[src/rtl/rv32i_types.sv]
// Shared types and sizing for the instruction-side memory path.
package rv32i_types;

  typedef enum logic [1:0] {
    IDLE,
    MISS_REQ,
    MISS_FILL
  } imem_resp_state_t;

  localparam int IMEM_BEAT_W    = 64;
  localparam int IMEM_BURST_LEN = 4;
  localparam int IMEM_LINE_W    = IMEM_BEAT_W * IMEM_BURST_LEN;
  localparam int IMEM_OFS_W     = $clog2(IMEM_LINE_W / 8);

  // A single-beat burst still needs a one-bit counter to keep widths legal.
  function automatic int imem_cnt_w(input int burst_len);
    return (burst_len > 1) ? $clog2(burst_len) : 1;
  endfunction

endpackage

[src/rtl/imem_fill_buffer.sv]
// One-line instruction store: filled beat by beat from bmem, read a 32-bit word at a time.
module imem_fill_buffer
  import rv32i_types::*;
#(
  parameter int  BEAT_W    = IMEM_BEAT_W,
  parameter int  BURST_LEN = IMEM_BURST_LEN,
  localparam int LINE_W    = BEAT_W * BURST_LEN,
  localparam int OFS_W     = $clog2(LINE_W / 8),
  localparam int TAG_W     = 32 - OFS_W,
  localparam int WIDX_W    = OFS_W - 2,
  localparam int CNT_W     = imem_cnt_w(BURST_LEN)
) (
  input  logic              clk,
  input  logic              rst,
  input  logic              fill_start,
  input  logic              beat_we,
  input  logic [BEAT_W-1:0] beat_data,
  input  logic [TAG_W-1:0]  fill_tag,
  input  logic [WIDX_W-1:0] rd_idx,
  output logic [31:0]       rd_word,
  output logic [TAG_W-1:0]  line_tag,
  output logic              line_valid,
  output logic              last_beat
);

  logic [LINE_W-1:0] line_q;
  logic [CNT_W-1:0]  beat_cnt;

  assign last_beat = (beat_cnt == CNT_W'(BURST_LEN - 1));
  assign rd_word   = line_q[rd_idx * 32 +: 32];

  // The line is invalid for the whole burst so a partial line can never hit.
  always_ff @(posedge clk or negedge rst) begin
    if (!rst) begin
      beat_cnt   <= '0;
      line_valid <= 1'b0;
      line_tag   <= '0;
      line_q     <= '0;
    end else if (fill_start) begin
      beat_cnt   <= '0;
      line_valid <= 1'b0;
    end else if (beat_we) begin
      line_q[beat_cnt * BEAT_W +: BEAT_W] <= beat_data;
      if (last_beat) begin
        beat_cnt   <= '0;
        line_valid <= 1'b1;
        line_tag   <= fill_tag;
      end else begin
        beat_cnt <= beat_cnt + CNT_W'(1);
      end
    end
  end

endmodule

[src/rtl/imem_line_responder.sv]
// Single-line instruction responder between fetch and the memory arbiter.
// Define IMEM_PERF_CNT_EN to add hit_count/miss_count performance outputs.
module imem_line_responder
  import rv32i_types::*;
#(
  parameter int BEAT_W    = IMEM_BEAT_W,
  parameter int BURST_LEN = IMEM_BURST_LEN
) (
  input  logic              clk,
  input  logic              rst,
  input  logic              flush,
  input  logic [31:0]       imem_addr,
  input  logic [3:0]        imem_rmask,
  output logic              imem_resp,
  output logic [31:0]       imem_rdata,
  output logic [31:0]       bmem_addr,
  output logic              bmem_read,
  input  logic              bmem_ready,
  input  logic [BEAT_W-1:0] bmem_rdata,
  input  logic              bmem_rvalid
`ifdef IMEM_PERF_CNT_EN
  ,
  output logic [31:0]       hit_count,
  output logic [31:0]       miss_count
`endif
);

  localparam int LINE_W = BEAT_W * BURST_LEN;
  localparam int OFS_W  = $clog2(LINE_W / 8);
  localparam int TAG_W  = 32 - OFS_W;
  localparam int WIDX_W = OFS_W - 2;

  imem_resp_state_t state, state_next;

  logic              req;
  logic              hit;
  logic              accept_hit;
  logic              take_miss;
  logic              grant;
  logic              beat_we;
  logic              last_beat;
  logic              line_valid;
  logic [TAG_W-1:0]  line_tag;
  logic [31:0]       rd_word;
  logic              unused_addr_lsb;

  assign unused_addr_lsb = ^imem_addr[1:0];

  assign req        = |imem_rmask;
  assign hit        = line_valid && (line_tag == imem_addr[31:OFS_W]);
  assign accept_hit = (state == IDLE) && req && hit;
  assign take_miss  = (state == IDLE) && req && !hit;
  assign grant      = (state == MISS_REQ) && bmem_ready;
  assign beat_we    = (state == MISS_FILL) && bmem_rvalid;

  imem_fill_buffer #(
    .BEAT_W    (BEAT_W),
    .BURST_LEN (BURST_LEN)
  ) u_fill_buffer (
    .clk        (clk),
    .rst        (rst),
    .fill_start (grant),
    .beat_we    (beat_we),
    .beat_data  (bmem_rdata),
    .fill_tag   (bmem_addr[31:OFS_W]),
    .rd_idx     (imem_addr[OFS_W-1:2]),
    .rd_word    (rd_word),
    .line_tag   (line_tag),
    .line_valid (line_valid),
    .last_beat  (last_beat)
  );

  always_ff @(posedge clk or negedge rst) begin
    if (!rst) state <= IDLE;
    else      state <= state_next;
  end

  // After the last beat we always return to IDLE and re-look-up whatever
  // address fetch is presenting then, which covers the post-flush case.
  always_comb begin
    state_next = state;
    bmem_read  = 1'b0;
    unique case (state)
      IDLE: begin
        if (take_miss) state_next = MISS_REQ;
      end
      MISS_REQ: begin
        bmem_read = 1'b1;
        if (bmem_ready) state_next = MISS_FILL;
      end
      MISS_FILL: begin
        if (beat_we && last_beat) state_next = IDLE;
      end
      default: state_next = IDLE;
    endcase
  end

  // The miss address is captured once so a flush cannot retarget a burst in flight.
  always_ff @(posedge clk or negedge rst) begin
    if (!rst)           bmem_addr <= '0;
    else if (take_miss) bmem_addr <= {imem_addr[31:OFS_W], {OFS_W{1'b0}}};
  end

  always_ff @(posedge clk or negedge rst) begin
    if (!rst) begin
      imem_resp  <= 1'b0;
      imem_rdata <= '0;
    end else begin
      imem_resp <= accept_hit && !flush;
      if (accept_hit) imem_rdata <= rd_word;
    end
  end

`ifdef IMEM_PERF_CNT_EN
  // Hits are counted at acceptance, so flushed-away hits are included.
  always_ff @(posedge clk or negedge rst) begin
    if (!rst) begin
      hit_count  <= '0;
      miss_count <= '0;
    end else begin
      if (accept_hit) hit_count  <= hit_count + 32'd1;
      if (take_miss)  miss_count <= miss_count + 32'd1;
    end
  end
`endif

endmodule

[config.mk]
export PLATFORM = asap7
export DESIGN_NAME = imem_line_responder
export DESIGN_NICKNAME = d
export VERILOG_FILES = /design/src/rtl/rv32i_types.sv /design/src/rtl/imem_fill_buffer.sv /design/src/rtl/imem_line_responder.sv
export SDC_FILE = /design/constraint.sdc
export NUM_CORES = 1
export LEC_CHECK = 0
export CORE_AREA = 0.8 0.8 31.5 31.7
export CORNER = WC
export CTS_CLUSTER_SIZE = 30
export DETAILED_ROUTE_END_ITERATION = 8
export DIE_AREA = 0 0 32.3 32.5
export DONT_BUFFER_PORTS = 1
export GPL_TIMING_DRIVEN = 0
export SLEW_MARGIN = 20
export SYNTH_ARGS = -nofsm -noshare
export SYNTH_HDL_FRONTEND = slang
export SYNTH_SLANG_ARGS = --single-unit
[constraint.sdc]
# times in ps, capacitances in fF
create_clock -name clk -period 625 [get_ports clk]
set_clock_uncertainty 5 [all_clocks]
set_input_delay 93.75 -clock clk [delete_from_list [all_inputs] [get_ports clk]]
set_output_delay 93.75 -clock clk [all_outputs]
set_load 1 [all_outputs]
==> results of run 1 <==
==> metrics by stage <==
stage               instance area, um2  setup WS (ps)  hold slack, ps  power, uW  cells
finish                           323.7          49.90           8.436       2344   2777
global route                     323.7          32.25          0.7571       2417   2777
CTS                              322.9          57.52           1.184       2336   2775
detailed placement               296.1          86.46           82.46       1830   2509
global placement                 294.8          91.98           76.55       1806   2506
floorplan                        286.4          165.4           60.50       1708   2220
==> cells by family after synthesis <==
family                 after synthesis  synth area share (%)
AO/OA/AOI/OAI                      618                 24.33
XOR/XNOR                            12                0.7099
buffers and inverters              323                 7.272
flip-flops                         348                 48.66
other                                2               0.03227
AND/OR/NAND/NOR                    566                 18.99
==> sequential cells by signal, summed over array words and instances (netlist names) <==
register,flops
state,2
imem_rdata,32
imem_resp,1
u_fill_buffer.beat_cnt,2
u_fill_buffer.line_q,256
u_fill_buffer.line_tag,27
bmem_addr,27
u_fill_buffer.line_valid,1
==> path summary, 6_finish.rpt <==
| path | start | endpoint | slack [ps] |
|---|---|---|---|
| max reg2reg | state[0] | u_fill_buffer.line_q[251] | 50 |
| max | state[0] | u_fill_buffer.line_q[251] | 50 |
| min reg2reg | u_fill_buffer.line_valid | u_fill_buffer.line_valid | 95 |
| min | bmem_ready | state[1] | 8 |
| min in group asynchronous | rst | u_fill_buffer.beat_cnt[0] | 18 |
| max in group asynchronous | rst | u_fill_buffer.line_q[165] | 216 |
==> cell type report <==
class,instances,area (um2),area share (%)
clock inverter,8,1.604,0.4954
tap,286,8.340,2.576
tie,353,15.44,4.769
clock buffer,32,8.631,2.666
multi-input combinational,1196,119.4,36.87
timing repair buffer,231,18.74,5.787
sequential,348,131.9,40.75
inverter,167,7.305,2.256
buffer,156,12.41,3.832
==> placed cells by master (no fill, tap or decap), types with 33 or more instances in the layout <==
| cell type | n |
|---|---|
| DFFASRHQNx1 | 348 |
| AND2x2 | 72 |
| NOR2x1 | 206 |
| OR2x2 | 35 |
| INVx1 | 167 |
| OA21x2 | 93 |
| AO21x1 | 298 |
| NAND2x1 | 131 |
| TIEHIx1 | 348 |
| BUFx2 | 342 |
| OA211x2 | 98 |
| OR3x1 | 36 |
| AND3x1 | 34 |
| OAI21x1 | 33 |
==> worst max-delay path: cells and delay by family, from the launching register on <==
| family | cells | cell delay (ps) |
|---|---|---|
| flops | 1 | 111 |
| buf+inv | 4 | 206 |
| simple gates | 2 | 171 |
| compound gates | 1 | 43 |
==> synthesized netlist by cell type, drive strengths merged, types with 4 or more instances <==
| cell | number |
|---|---|
| XOR2 | 8 |
| XNOR2 | 4 |
| NAND3 | 4 |
| AO22 | 5 |
| OR2 | 35 |
| AND5 | 28 |
| AND4 | 6 |
| BUF | 156 |
| DFFASRHQN | 348 |
| OA21 | 93 |
| NOR2 | 207 |
| AO32 | 28 |
| INV | 167 |
| AO21 | 316 |
| AND2 | 72 |
| OR4 | 7 |
| OR5 | 4 |
| OAI21 | 33 |
| OA211 | 98 |
| NAND2 | 131 |
| AO31 | 32 |
| OAI22 | 6 |
| AND3 | 34 |
| OR3 | 36 |
==> per-layer routing <==
metal | global-route usage, % | routed length, um | part of all wire [%]
M2 | 19.94 | 2751 | 36
M3 | 17.65 | 3768 | 49
M4 | 3.209 | 1055 | 14
M5 | 1.186 | 161 | 2.1
M6 | 0 | 0 | 0
M7 | 0 | 0 | 0
==> power groups by stage <==
stage / Clock (uW) / Sequential (uW) / Combinational [uW]
6_report: 436 / 1010 / 895
5_1_grt: 455 / 1030 / 936
4_1_cts: 439 / 1010 / 884
3_5_place_dp: 0 / 1020 / 807
3_3_place_gp: 0 / 1020 / 786
2_1_floorplan: 0 / 1000 / 707
==> flow_summary_export.csv, run 1 <==
group,metric,value,unit
sta,setup_viol,0,
sta,hold_violations,0,
power_and_ir_drop,vdd_drop_max,2.863,mV
power_and_ir_drop,switching_share,32.52,%
finish,antenna_cells,0,
route,drc_errors,0,
sta,finalCritPeriodShare,92.02,%
sta,finalMaxSlewViolations,0,
worst_setup_path,cp_data_arrival_time,672,ps
power_and_ir_drop,cellPowerDensity,7241,nW/um2
route,detail-route-antenna-nets,0,
yosys,async_flop_share,100.0,%
yosys,postSynthAreaPerCell,0.1450,um2
finish,utilization,34.29,%
yosys,yosys.area.top_type,"DFFASRHQNx1",
clock_tree,numClockSinks,348,
sta,clock.fmax,1739,MHz
job,drv_cap,0,
worst_setup_path,cp_max_fo,10,
worst_setup_path,worstPathRequired,722,ps
power_and_ir_drop,power.leakage,3.001,uW
finish,final_layout_size_suffix_gt1_share,31.83,%
finish,num-fill-cells,4382,
worst_setup_path,rr_worst_depth,7,
yosys,ys_ff_latch,348,
clock_tree,worstSkewPairLatency,141,ps
floorplan,die_x,32.30,um
floorplan,initial_utilization,28.71,%
floorplan,die-area,1050,um2
outcome,status,"finished clean",
clock_tree,cts_setup_buffers,0,
finish,area_delta_synth_final,19.43,%
yosys,synthTopCellsByArea,"DFFASRHQNx1 (49%), AO21x1 (9.6%), NOR2x1 (6.6%)",
route,via_count,20590,
route,via_per_inst,7.413,
yosys,synthCells,1869,
worst_setup_path,crit_chain,"INVx1, OR4x1, NOR2x1, BUFx3, BUFx2, AO21x1, BUFx2",
yosys,netlist_area,271.1,um2
power_and_ir_drop,p_seq_share,43.2,%
sta,worst_pin_slew,229.7,ps
yosys,synth_cell_types,39,
route,drt-initial-drc-count,587,
worst_setup_path,end_kind,"flip-flop",
route,drt_pass1_iterations,5,
sta,setup_tns,0,ps
clock_tree,clk_root_buffer_cell,"BUFx8",
yosys,yosysWarnings,1,
power_and_ir_drop,p_comb_share,38.2,%
global_route,grt_pass1_vias,18400,
sta,fin_crit,575.1,ps
power_and_ir_drop,switching_power,762.3,uW
sta,slew_headroom,28.23,%
global_route,grt_pass1_wl,11.23,mm
worst_setup_path,crit_type,"flip-flop to flip-flop",
clock_tree,cts.clk_slew.worst_paths,23,ps
global_route,grt_max_degree,139,
route,wirelength,7.737,mm
floorplan,die_h,32.50,um
worst_setup_path,critical_path.slowest_cell,"DFFASRHQNx1",
floorplan,rows,114,
yosys,yosysTopAreaCellShare,48.66,%
place,gp_congestion,0.6011,
place,dp_hpwl,5.479,mm
power_and_ir_drop,power.internal,1579,uW
floorplan,io_pins,171,
yosys,synth_flop_cell,"DFFASRHQNx1",
place,port_buffers,0,
clock_tree,cts_tree,"built",
global_route,grt_overflow_total,0,
clock_tree,htree_levels,1,
clock_tree,hold_buffers,226,
worst_setup_path,critical_path.startpoint_type,"flip-flop",
power_and_ir_drop,clock_power_share,18.6,%
route,wl_per_cell,2.786,um
worst_setup_path,slowest_delay,111,ps
hold_path,whs_path_depth,2,
sta,rsz0062_at_grt,"no",
clock_tree,clk_path_buf_depth,3,
worst_setup_path,cp_common_cell,"BUFx2",
clock_tree,cts_buffers,22,
yosys,synth-seq-area-share,48.66,%
hold_path,hold_class,"input port to flip-flop",
global_route,track_usage,8.606,%
finish,nNetsFinal,2580,
floorplan,core_area,944.1,um2
Note: power is estimated with default switching activity, not from simulation.
==> run 2, diff against run 1 <==
PLACE_DENSITY_LB_ADDON = 0.08   (was not set)
==> run 2 against run 1 <==
Utilization is 0.094 points higher. Cell count is 0.40% higher. Via count hardly changed. Critical path type unchanged. Sequential power hardly changed. Critical path depth stayed put. Clock-buffer cell count is 6 higher. Sequential share of layout area is 0.11 points lower. Clock power is 4% higher. Critical endpoint is now u_fill_buffer.line_q[238]. Hold slack worse by 0.16 ps. Design area is 0.27% higher.
==> flow_summary_export.csv, run 2 (synthesized netlist as in run 1, its figures left out) <==
group,metric,value,unit
clock_tree,clk_path_buf_depth,3,
global_route,grt_max_degree,110,
global_route,grt_overflow_total,0,
global_route,grt_pass1_wl,12.27,mm
route,drc_errors,0,
finish,final_layout_size_suffix_gt1_share,32.13,%
outcome,status,"finished clean",
sta,clock.fmax,1732,MHz
global_route,grt_pass1_vias,18130,
power_and_ir_drop,power.leakage,3.027,uW
finish,mostFrequentLayoutCells,"BUFx2 (354), DFFASRHQNx1 (348), TIEHIx1 (348), AO21x1 (298), NOR2x1 (206)",
worst_setup_path,critical_path.startpoint_type,"flip-flop",
power_and_ir_drop,cellPowerDensity,7284,nW/um2
clock_tree,cts_setup_buffers,0,
floorplan,io_pins,171,
power_and_ir_drop,clock_power_share,19.2,%
place,dp.cells,2509,
worst_setup_path,cp_max_fo,10,
finish,finalNonFillerCells,2788,
route,via_per_inst,7.386,
route,drt-initial-drc-count,414,
clock_tree,cts.clk_slew.worst_paths,23,ps
place,port_buffers,0,
sta,rsz0062_at_grt,"no",
sta,slew_headroom,31.97,%
finish,top_regs,"u_fill_buffer.line_q: 256 flops, imem_rdata: 32 flops",
global_route,track_usage,9.685,%
finish,top_register,"u_fill_buffer.line_q",
sta,finalMaxSlewViolations,0,
hold_path,hold_class,"input port to flip-flop",
floorplan,core_area,944.1,um2
finish,nNetsFinal,2592,
worst_setup_path,end_kind,"flip-flop",
clock_tree,worstSkewPairLatency,138,ps
sta,setup_tns,0,ps
worst_setup_path,cp_data_arrival_time,673,ps
floorplan,rows,114,
power_and_ir_drop,switching_share,32.21,%
job,drv_cap,0,
clock_tree,cts_buffers,24,
sta,fin_crit,577.4,ps
clock_tree,cts_tree,"built",
sta,hold_violations,0,
route,wl_per_cell,3.122,um
clock_tree,htree_levels,1,
power_and_ir_drop,vdd_drop_max,2.282,mV
route,via_count,20590,
route,drt_pass1_iterations,4,
sta,worst_pin_slew,217.7,ps
floorplan,die_h,32.50,um
power_and_ir_drop,power.internal,1600,uW
floorplan,initial_utilization,28.71,%
sta,setup_viol,0,
route,detail-route-antenna-nets,0,
power_and_ir_drop,p_seq_share,42.7,%
sta,finalCritPeriodShare,92.39,%
power_and_ir_drop,p_comb_share,38.1,%
place,dp_hpwl,5.889,mm
floorplan,die-area,1050,um2
finish,area_delta_synth_final,19.75,%
clock_tree,clk_root_buffer_cell,"BUFx8",
place,gp_congestion,0.5692,
floorplan,die_x,32.30,um
finish,final_common_cell,"BUFx2",
route,wirelength,8.705,mm
clock_tree,hold_buffers,229,
worst_setup_path,worstPathRequired,721,ps
finish,antenna_cells,0,
worst_setup_path,crit_type,"flip-flop to flip-flop",
finish,largest_register_ffs,256,
power_and_ir_drop,switching_power,761.8,uW
clock_tree,numClockSinks,348,
[run 2: path summary, 6_finish.rpt]
path	startpoint	to	slack, ps	cells past startpoint
setup / recovery	state[0]	u_fill_buffer.line_q[238]	48	7
hold / removal	imem_addr[31]	bmem_addr[31]	8	3
setup reg to reg	state[0]	u_fill_buffer.line_q[238]	48	7
hold reg to reg	u_fill_buffer.line_q[18]	u_fill_buffer.line_q[18]	97	2
max in group asynchronous	rst	u_fill_buffer.line_q[41]	298	7
min in group asynchronous	rst	u_fill_buffer.line_tag[17]	24	4
[run 2: power groups by stage]
stage	combinational (uW)	sequential, uW	clock [uW]
2_1_floorplan	707	1000	0
4_1_cts	897	1010	461
3_3_place_gp	802	1020	0
5_1_grt	949	1030	477
3_5_place_dp	818	1020	0
6_report	901	1010	453
[run 2: layout make-up]
| class | count | area, um2 |
|---|---|---|
| fillers | 4730 | 619.4 |
| plain buffers | 156 | 12.41 |
| well taps | 286 | 8.340 |
| multi-input cells | 1196 | 119.4 |
| flip-flops and latches | 348 | 131.9 |
| inverters | 167 | 7.305 |
| tie cells | 353 | 15.44 |
| repair buffers | 241 | 19.83 |
| clock inverters | 3 | 0.3645 |
| clock buffers | 38 | 9.667 |
[run 2: routing by layer]
layer / global-route usage [%] / wire length [um]
M2: 24.63 / 3765
M3: 18.99 / 4088
M4: 2.080 / 634
M5: 1.723 / 214
M6: 0 / 0
M7: 0 / 2
[run 2: worst max-delay path, cell delays in order (launching register included)]
cell and delay [ps]:
DFFASRHQNx1 115, INVx1 44, OR4x1 95, NOR2x1 65, BUFx3 62, BUFx2 73
AO21x1 44, BUFx2 26
[run 2: stage by stage]
stage | total power (uW) | area (um2) | utilization (%) | hold WS (ps) | worst slack [ps]
finish | 2365 | 324.6 | 34.39 | 8.272 | 47.59
global placement | 1823 | 294.8 | 31.22 | 75.45 | 85.68
detailed placement | 1838 | 296.1 | 31.36 | 82.49 | 80.13
CTS | 2369 | 322.9 | 34.20 | 0.2440 | 53.12
global route | 2451 | 324.6 | 34.39 | 0.6909 | 28.51
floorplan | 1708 | 286.4 | - | 60.50 | 165.4
==> run 3, diff against run 2 <==
CORE_AREA = 0.8 0.8 30.7 30.9   (was 0.8 0.8 31.5 31.7)
DIE_AREA = 0 0 31.5 31.7   (was 0 0 32.3 32.5)
SYNTH_HIERARCHICAL = 1   (was not set)
SYNTH_MINIMUM_KEEP_SIZE = 0   (was not set)
clock period = 740 ps   (was 625 ps; I/O delays follow)
==> run 3 against run 2 <==
Combinational power down 36%. Flip-flop and latch count unchanged. Total power fell by 26%. Register-to-register slack better by 100 ps. Utilization about the same. Sequential share of layout area rose by 2.2 points. Global-route usage is 0.33 points lower. Design area down 5.1%. Clock-buffer cell count down 3. Largest power group unchanged. Wire length is 8.4% lower. Largest cell class unchanged.
==> flow_summary_export.csv, run 3 <==
group,metric,value,unit
clock_tree,clk_path_buf_depth,3,
finish,largest_register_ffs,256,
power_and_ir_drop,vdd_drop_max,1.794,mV
power_and_ir_drop,p_seq_share,45.2,%
sta,worst_pin_slew,216.1,ps
sta,fin_crit,592.7,ps
place,dp_hpwl,5.420,mm
floorplan,die_x,31.50,um
global_route,track_usage,9.357,%
finish,nNetsFinal,2460,
yosys,synth.most_common_cell,"DFFASRHQNx1",
sta,hold_violations,0,
yosys,yosysTopAreaCellShare,51.24,%
yosys,postSynthAreaPerCell,0.1454,um2
power_and_ir_drop,cellPowerDensity,5655,nW/um2
hold_path,min_from,"bmem_rdata[59]",
power_and_ir_drop,switching_power,555.6,uW
yosys,synth_cell_types,38,
power_and_ir_drop,power.internal,1183,uW
floorplan,rows,111,
job,drv_cap,0,
worst_setup_path,crit_type,"flip-flop to flip-flop",
global_route,grt_max_degree,170,
yosys,synth-seq-area-share,51.24,%
outcome,status,"finished clean",
finish,finalNonFillerCells,2651,
yosys,synthTopCellsByCount,"DFFASRHQNx1 (348), AO21x1 (287), NOR2x1 (287)",
hold_path,hold_class,"input port to flip-flop",
route,via_per_inst,7.162,
worst_setup_path,critical_path.startpoint_type,"flip-flop",
route,drt_pass1_iterations,4,
finish,antenna_cells,0,
place,dp_slack,150.1,ps
yosys,async_flop_share,100.0,%
global_route,globalRoute.busiestLayer,"M2",
sta,finalMaxSlewViolations,0,
sta,finalCritPeriodShare,80.09,%
yosys,synth_flop_cell,"DFFASRHQNx1",
place,dp.cells,2401,
yosys,synthTopCellsByArea,"DFFASRHQNx1 (51%), AO21x1 (9.8%), NOR2x1 (9.8%)",
yosys,yosys.area.top_type,"DFFASRHQNx1",
finish,top_regs,"u_fill_buffer/line_q: 256 flops, imem_rdata: 32 flops",
sta,rsz0062_at_grt,"no",
sta,setup_viol,0,
finish,mostFrequentLayoutCells,"DFFASRHQNx1 (348), TIEHIx1 (348), NOR2x1 (287), AO21x1 (287), BUFx2 (253)",
global_route,grt_overflow_total,0,
power_and_ir_drop,p_comb_share,33.0,%
finish,utilization,34.41,%
global_route,grt_use_m2,22.89,%
sta,worst_hold_slack,7.328,ps
finish,multiInputGateArea,100.9,um2
finish,num-fill-cells,4449,
hold_path,whs_path_depth,2,
power_and_ir_drop,clock_power_share,21.8,%
route,wirelength,7.978,mm
global_route,grt_use_m3,19.03,%
place,port_buffers,0,
clock_tree,htree_levels,1,
clock_tree,cts_buffers,24,
floorplan,io_pins,171,
finish,ff_latch_area,131.9,um2
sta,setup_tns,0,ps
worst_setup_path,r2r_slack,147,ps
yosys,ys_ff_latch,348,
yosys,yosysWarnings,33,
yosys,netlist_area,257.5,um2
worst_setup_path,r2r_end,"imem_rdata[11]",
power_and_ir_drop,power.leakage,2.963,uW
finish,area_delta_synth_final,19.62,%
sta,clock.fmax,1687,MHz
clock_tree,cts.clk_slew.worst_paths,23,ps
hold_path,whs_endpoint,"u_fill_buffer/line_q[59]",
worst_setup_path,end_kind,"flip-flop",
worst_setup_path,worstPathRequired,836,ps
clock_tree,numClockSinks,348,
floorplan,die-area,998.6,um2
floorplan,die_h,31.70,um
clock_tree,cts_tree,"built",
worst_setup_path,cp_data_arrival_time,688,ps
route,detail-route-antenna-nets,0,
finish,top_register,"u_fill_buffer/line_q",
power_and_ir_drop,switching_share,31.90,%
sta,fin_ws,147.3,ps
global_route,grt_pass1_vias,16790,
floorplan,initial_utilization,28.77,%
yosys,synthCells,1771,
worst_setup_path,rr_worst_depth,8,
worst_setup_path,worstReg2RegStart,"u_fill_buffer/line_tag[19]",
route,drt-initial-drc-count,389,
clock_tree,worstSkewPairLatency,138,ps
route,via_count,18990,
worst_setup_path,cp_max_fo,10,
clock_tree,clk_root_buffer_cell,"BUFx8",
finish,final_layout_size_suffix_gt1_share,24.15,%
route,wl_per_cell,3.009,um
place,gp_congestion,0.5495,
global_route,grt_use_m4,2.459,%
floorplan,core_area,895.0,um2
route,drc_errors,0,
sta,slew_headroom,32.47,%
global_route,grt_pass1_wl,11.21,mm
run 3: area by class of cell:
cell class / instances / area share (%)
Clock inverter: 9 / 0.2225
Multi-Input combinational cell: 1043 / 32.75
Tie cell: 353 / 5.014
Tap cell: 278 / 2.632
Buffer: 132 / 4.488
Clock buffer: 35 / 3.035
Timing Repair Buffer: 208 / 5.539
Sequential cell: 348 / 42.84
Inverter: 245 / 3.480
run 3: logic make-up after synthesis:
| logic type | share of synthesized area [%] |
|---|---|
| buffers and inverters | 9.531 |
| and+or+nand+nor | 19.09 |
| xor gates and xnor gates | 0.7475 |
| other | 0.05097 |
| DFF | 51.24 |
| AOI/OAI and AO/OA | 19.34 |
run 3: repair_timing:
action,in CTS,in global routing
hold buffers,192,11
endpoints found under the hold margin,391,23
setup endpoints to repair,0,0
setup buffers,0,0
run 3: worst max path at each step:
stage / cells after the start / to / slack [ps] / start
floorplan: 9 / bmem_addr[11] / 265 / u_fill_buffer/line_tag[19]
global placement: 8 / imem_rdata[8] / 151 / u_fill_buffer/line_tag[19]
detailed placement: 8 / imem_rdata[8] / 150 / u_fill_buffer/line_tag[19]
CTS: 8 / imem_rdata[8] / 139 / u_fill_buffer/line_tag[19]
global route: 8 / imem_rdata[8] / 122 / u_fill_buffer/line_tag[19]
finish: 8 / imem_rdata[11] / 147 / u_fill_buffer/line_tag[19]
run 3: power groups by stage:
stage                     registers, uW  clock network [uW]  logic (uW)
after detailed placement            794                   0         522
after global placement              795                   0         511
after CTS                           787                 387         573
final                               787                 380         575
after floorplan                     779                   0         452
after global routing                797                 401         609
run 3: layer usage:
metal,part of all wire (%),wire length (um)
M6,0,0
M7,0,0
M5,2.0,157
M2,42,3342
M3,48,3839
M4,8.0,639
run 3: critical path, cell delays in order, from the launching register on:
cell and delay, ps:
DFFASRHQNx1 99, INVx1 21, INVx1 20, AO22x1 43
OR4x1 71, NOR3x1 25, AND5x1 137, BUFx2 85
OA21x2 44
run 3: through the flow:
stage	power (uW)	instance area (um2)
2_1_floorplan	1231	272.8
3_3_place_gp	1305	280.9
3_5_place_dp	1316	281.7
4_1_cts	1747	305.8
5_1_grt	1807	308.0
6_report	1741	308.0
